--- config.mk ---
export PLATFORM = ihp-sg13g2
export DESIGN_NAME = coder_n_pipe
export DESIGN_NICKNAME = d
export VERILOG_FILES = /design/src/rtl/coder_n_pipe.sv
export SDC_FILE = /design/constraint.sdc
export NUM_CORES = 1
export LEC_CHECK = 0
export BUFFER_PORTS_ARGS = -buffer_cell sg13g2_buf_2
export CORE_AREA = 18 18 81 84
export CTS_CLUSTER_DIAMETER = 30
export DETAILED_ROUTE_END_ITERATION = 12
export DIE_AREA = 0 0 99 102
export GPL_TIMING_DRIVEN = 0
export PLACE_DENSITY_LB_ADDON = 0.08
export SYNTH_ARGS = -nofsm -noshare
export SYNTH_HDL_FRONTEND = slang
export SYNTH_SLANG_ARGS = --single-unit
--- constraint.sdc ---
create_clock -name clk -period 1.99 [get_ports clk]
set_input_delay 0.398 -clock clk [delete_from_list [all_inputs] [get_ports clk]]
set_output_delay 0.398 -clock clk [all_outputs]
set_load 0.03 [all_outputs]
--- src/rtl/coder_n_pipe.sv ---
// coder_n_pipe: registered index decoder with one-hot, thermometer and walk modes.
// Walk mode emits one-hot beats from the requested index up to the top bit,
// one beat per output transfer, under valid/ready flow control on both sides.
module coder_n_pipe #(
    parameter int unsigned IDX_W = 2
) (
    input  logic               clk,
    input  logic               rst_n,
    input  logic               in_valid,
    output logic               in_ready,
    input  logic [IDX_W-1:0]   index,
    input  logic [1:0]         mode,
    output logic               out_valid,
    input  logic               out_ready,
    output logic [2**IDX_W-1:0] result,
    output logic               last,
    output logic               busy
);
    localparam int unsigned OUT_W = 2 ** IDX_W;
    localparam logic [IDX_W-1:0] MaxIdx = IDX_W'(OUT_W - 1);

    typedef enum logic {StIdle, StWalk} state_e;

    state_e             state_q, state_d;
    logic [IDX_W-1:0]   cnt_q, cnt_d;
    logic [OUT_W-1:0]   result_q, result_d;
    logic               last_q, last_d;
    logic               out_valid_q, out_valid_d;

    logic               accept;
    logic               xfer;
    logic [IDX_W-1:0]   cnt_inc;
    logic [OUT_W-1:0]   onehot_in;
    logic [OUT_W-1:0]   therm_in;

    // Handshake qualifiers; in_ready is forced low while reset is asserted.
    assign in_ready = rst_n && (state_q == StIdle) && (!out_valid_q || out_ready);
    assign accept   = in_valid && in_ready;
    assign xfer     = out_valid_q && out_ready;
    assign cnt_inc  = cnt_q + IDX_W'(1);

    // Decode the incoming index into one-hot and thermometer words.
    always_comb begin
        onehot_in = OUT_W'(1) << index;
        therm_in  = '0;
        for (int i = 0; i < OUT_W; i++) begin
            therm_in[i] = (i <= int'(index));
        end
    end

    // Next-state: new request, walk advance, or drain after final transfer.
    always_comb begin
        state_d     = state_q;
        cnt_d       = cnt_q;
        result_d    = result_q;
        last_d      = last_q;
        out_valid_d = out_valid_q;
        if (accept) begin
            out_valid_d = 1'b1;
            last_d      = 1'b1;
            unique case (mode)
                2'b00: result_d = onehot_in;
                2'b01: result_d = therm_in;
                2'b10: begin
                    result_d = onehot_in;
                    cnt_d    = index;
                    // Starting at the top bit is already the final beat.
                    if (index != MaxIdx) begin
                        last_d  = 1'b0;
                        state_d = StWalk;
                    end
                end
                default: result_d = '0;
            endcase
        end else if (state_q == StWalk && xfer) begin
            // In StWalk cnt_q < MaxIdx, so the increment never wraps.
            cnt_d    = cnt_inc;
            result_d = OUT_W'(1) << cnt_inc;
            if (cnt_inc == MaxIdx) begin
                last_d  = 1'b1;
                state_d = StIdle;
            end
        end else if (xfer) begin
            out_valid_d = 1'b0;
        end
    end

    // State registers with asynchronous active-low clear.
    always_ff @(posedge clk or negedge rst_n) begin
        if (!rst_n) begin
            state_q     <= StIdle;
            cnt_q       <= '0;
            result_q    <= '0;
            last_q      <= 1'b0;
            out_valid_q <= 1'b0;
        end else begin
            state_q     <= state_d;
            cnt_q       <= cnt_d;
            result_q    <= result_d;
            last_q      <= last_d;
            out_valid_q <= out_valid_d;
        end
    end

    assign out_valid = out_valid_q;
    assign result    = result_q;
    assign last      = last_q;
    assign busy      = (state_q == StWalk);

endmodule

# Word level (Yosys, flattened, before mapping)
# Index checks and enable logic that the tools add are counted.
# Widths: inputs -> output; s select.
dict set report word_totals {
  ff_bits 9
  latchBits 0
  mem_bits_rw 0
  rom_bits 0
  input_bits 8
  output_inout_bits 8
  mem_count 0
}
dict set report classes {
  n_addsub 1
  mul 0
  n_div 0
  n_lt_le_gt_ge 3
  n_eq_ne 7
  shift 2
  n_mux 19
  bitwise 1
  reduce_logical 16
}
# cell count
set ops {}
lappend ops {{$mux 1} 13}
lappend ops {{$mux 4} 2}
lappend ops {{$pmux 4 s2} 1}
lappend ops {{$shl 1x2->4 const A} 2}
lappend ops {{$mux 2} 3}
lappend ops {{$reduce_and 2->1} 3}
lappend ops {{$reduce_bool 2->1} 3}
lappend ops {{$logic_and 1x1->1} 5}
lappend ops {{$eq 2x2->1 const B} 2}
lappend ops {{$le 2x2->1 const A} 2}
lappend ops {{$ne 2x1->1 const B} 2}
lappend ops {{$ne 2x2->1 const B} 2}
lappend ops {{$reduce_and 4->1} 1}
lappend ops {{$add 2x1->2 const B} 1}
lappend ops {{$eq 2x1->1 const B} 1}
lappend ops {{$le 1x2->1 const A} 1}
lappend ops {{$logic_not 2->1} 1}
lappend ops {{$reduce_or 2->1} 1}
lappend ops {{$logic_not 1->1} 1}
lappend ops {{$logic_or 1x1->1} 1}
lappend ops {{$not 1->1} 1}

# Longest topological paths before layout
dict set report logic_depth {
  ltp_word 6
  ltp_mapped 5
}

# Least setup slack after synthesis
# OpenSTA, ideal clock, no wires.
dict set report synth_timing {
  path_kind {input port to output port}
  startpoint {input out_ready}
  endpoint {output in_ready}
  t_arrival_ps 834
  required_ps 1592
  slack_ps 758
  cell_stages 2
  n_path_buf 0
  cell_sequence {nor2b_1 -> nor3_1}
}
dict set report synth_via {
  elab_chain_len 2
}
# element line
set synth_lines {}
lappend synth_lines {{start: declaration} 14} ;# input logic out_ready,
lappend synth_lines {{$logic_or 1x1->1} 37} ;# assign in_ready = rst_n && (state_q == StIdle) && (!out_valid_q || out_ready);
lappend synth_lines {{$logic_and 1x1->1} 37}
lappend synth_lines {{end: declaration} 10} ;# output logic in_ready,
# Every way passes these cells.

# Worst setup path after layout
dict set report layout_timing {
  startpoint {input rst_n}
  endpoint {output in_ready}
}
dict set report layout_via {
  elab_chain_len 2
}
# element line
set layout_lines {}
lappend layout_lines {{start: declaration} 8} ;# input logic rst_n,
lappend layout_lines {{$logic_and 1x1->1 (2 in a row)} 37}
# Every way passes these cells.

==> results.md <==
- Reg2reg start: busy
- Pint: 500 uW
- Clock Latency Late Sink: 160 ps
- Status: finished, final reports clean
- First-pass GRT wire length: 3330 um
- Top cell type's share of synthesized area: 47.9%
- CP max FO: 8
- Buffers on Ports: 15
- Drt pass-1 iters: 4
- Combinational share of power: 34.9%
- Post-DP Area: 1070 um2
- Post-Route Setup TNS: 0 ps
- Ys Warns: 1
- Pwr dens: 675 nW/um2
- Clock share of power: 9.9%
- Setup Buffers After CTS: 0
- # IOs: 16
- Synth Area per Inst: 15.6 um2
- Clock buffer depth: 2
- Post-synth top area cell: dfrbpq_1
- Chip height: 102 um
- Crit path kind: in -> out
- Synth Cell Area: 920 um2
- # fillers: 298
- CP Data Arrival Time: 1220 ps
- Clock Sinks: 9
- Hold_buf cts: 0
- Post-synth cell types: 18
- Post-route cell area: 1100 um2
- Critical Path End Type: output pin
- CTS Root Cell: buf_2
- Final period utilization: 81.1%
- Share of layout cells above drive strength 1: 26.3%
- Switch share: 32.8%
- GRT Total Usage: 3.12%
- Most frequent cells after synthesis: 9 x dfrbpq_1, 7 x inv_1, 7 x nor3_1, 6 x a21oi_1, 6 x nand2_1
- DR iter-0 viols: 39
- Pins Over Slew Limit: 0
- Mapped Cells: 59
- Number of remaining DRC errors: 0
- Worst relative slew slack: 89.1%
- Worst hold slack: 339 ps
- Vias: 492
- Detailed Place HPWL: 1660 um
- Minimum clock period: 1610 ps
- Switching power: 244 uW
- Lkg Pwr: 0.181 uW
- Crit path from: rst_n
- Area grow syn2layout: 19.9%
- Setup crit start kind: input pin
- Die area: 10,100 um2
- Final setup viols: 0
- Register area share after synthesis: 47.9%
- CTS tree: built
- Initial Util: 22.9%
- RSZ-0062 raised after global routing: no
- DIE WIDTH: 99 um
- Most used DFF post-synth: dfrbpq_1
- Initial antenna violation count: 0
- Hold violation count in the final report: 0
- Clock buffer count from CTS: 3
- Max-fanout violation count: 0
- Peak supply drop: 3100 uV
- #FFs+latches synth: 9
- MaxCap Viol Count: 0
- Tap Count: 0
- Gr ovfl total: 0
- Slew @ Worst Pin: 274 ps
- Worst Reg-to-Reg Cells: 6
- Dpl cells: 76
- Vias in the first global route: 530
- Worst endpoint required time: 1590 ps
- Pin count of the biggest net entering global routing: 9
- DRT Wirelength: 2060 um
- Avg Vias per Cell: 6.15
- Most common cell in the synthesized netlist: dfrbpq_1
- WL/cell: 25.7 um
- Non-Filler Instances: 80
- ANT cells: 0
- Max H-tree Level: 1
- Clk slew on worst S/H paths: 60 ps
- Nets: 89
- Core Rows: 17
- Post_cts resized: 0
- R2r setup slk: 880 ps
- R2r endpoint: result[3]
- Clock Skews: 1.75 ps
- Worst hold-check path type: reg -> reg
- F_max: 620 MHz
- Area of the core: 4010 um2
- Synth area leaders: dfrbpq_1 48%, nor3_1 6.9%, a21oi_1 5.9%
- DRT antenna net count: 0
- Seq pwr share: 55.2%
- Worst setup path end: in_ready
- Synth Net Count: 67
- Routability Congestion: 0.455
state kept, by name, summed over array words and instances (netlist names):
name / flops
out_valid: 1
result: 4
cnt_q: 2
last: 1
busy: 1
cell families (layout without fill, tap and decap cells):
family | Yosys count | in the layout | share of synthesized area [%]
and+or+nand+nor | 24 | 24 | 24.7
muxes | 1 | 1 | 1.97
AOI/OAI and AO/OA | 17 | 17 | 19.7
DFF | 9 | 9 | 47.9
buffers and inverters | 8 | 29 | 5.72
how the worst min path moves through the flow:
stage                to  slack (ps)      from  cells after the start
2_1_floorplan  cnt_q[0]         330  cnt_q[0]                      2
3_3_place_gp       last         320      last                      2
3_5_place_dp       last         320      last                      2
4_1_cts            last         350      last                      2
5_1_grt            last         380      last                      2
6_report           last         340      last                      2
layer usage:
metal   global-route usage, %  wire [um]  vias up
Metal5                      0          0        -
Metal4                      0         42        0
Metal3                   4.87        896       13
Metal2                   7.90       1120      221
Metal1                      -          -      258
critical path, cell delays in order:
cell and delay (ps):
buf_2 90, buf_1 220, inv_1 120, nor3_1 210
buf_2 180
cells in the final DEF, fill, tap and decap left out:
cell	instances
nor4_2	1
nor3_2	1
a21oi_1	6
buf_1	2
nand3b_1	1
nand2b_1	1
buf_2	18
a21o_1	2
mux2_1	1
nor2b_1	3
a221oi_1	3
o21ai_1	4
inv_1	8
nor2_1	2
nor3_1	7
a22oi_1	2
nand3_1	2
dfrbpq_1	9
nand2_1	6
buf_4	1
power groups by stage:
stage / clock network (uW) / logic, uW / registers (uW)
after floorplan: 0 / 115 / 464
after global placement: 0 / 265 / 415
after detailed placement: 0 / 265 / 416
after CTS: 77.4 / 265 / 411
after global routing: 87.4 / 290 / 420
final: 73.7 / 260 / 410
stage by stage:
step	total power (uW)	setup slack [ps]	util (%)
3_5_place_dp	681	369	26.7
6_report	744	377	27.5
3_3_place_gp	680	513	26.3
2_1_floorplan	580	758	-
5_1_grt	798	273	27.5
4_1_cts	754	362	27.5
cell type report:
class	instances	area, um2	area share [%]
Buffer	1	14.5	1.32
Clock buffer	3	27.2	2.47
Clock inverter	1	5.44	0.493
Inverter	7	38.1	3.45
Multi-Input combinational cell	42	426	38.7
Sequential cell	9	441	40.0
Timing Repair Buffer	17	151	13.7
(Power assumes the default switching activity.)
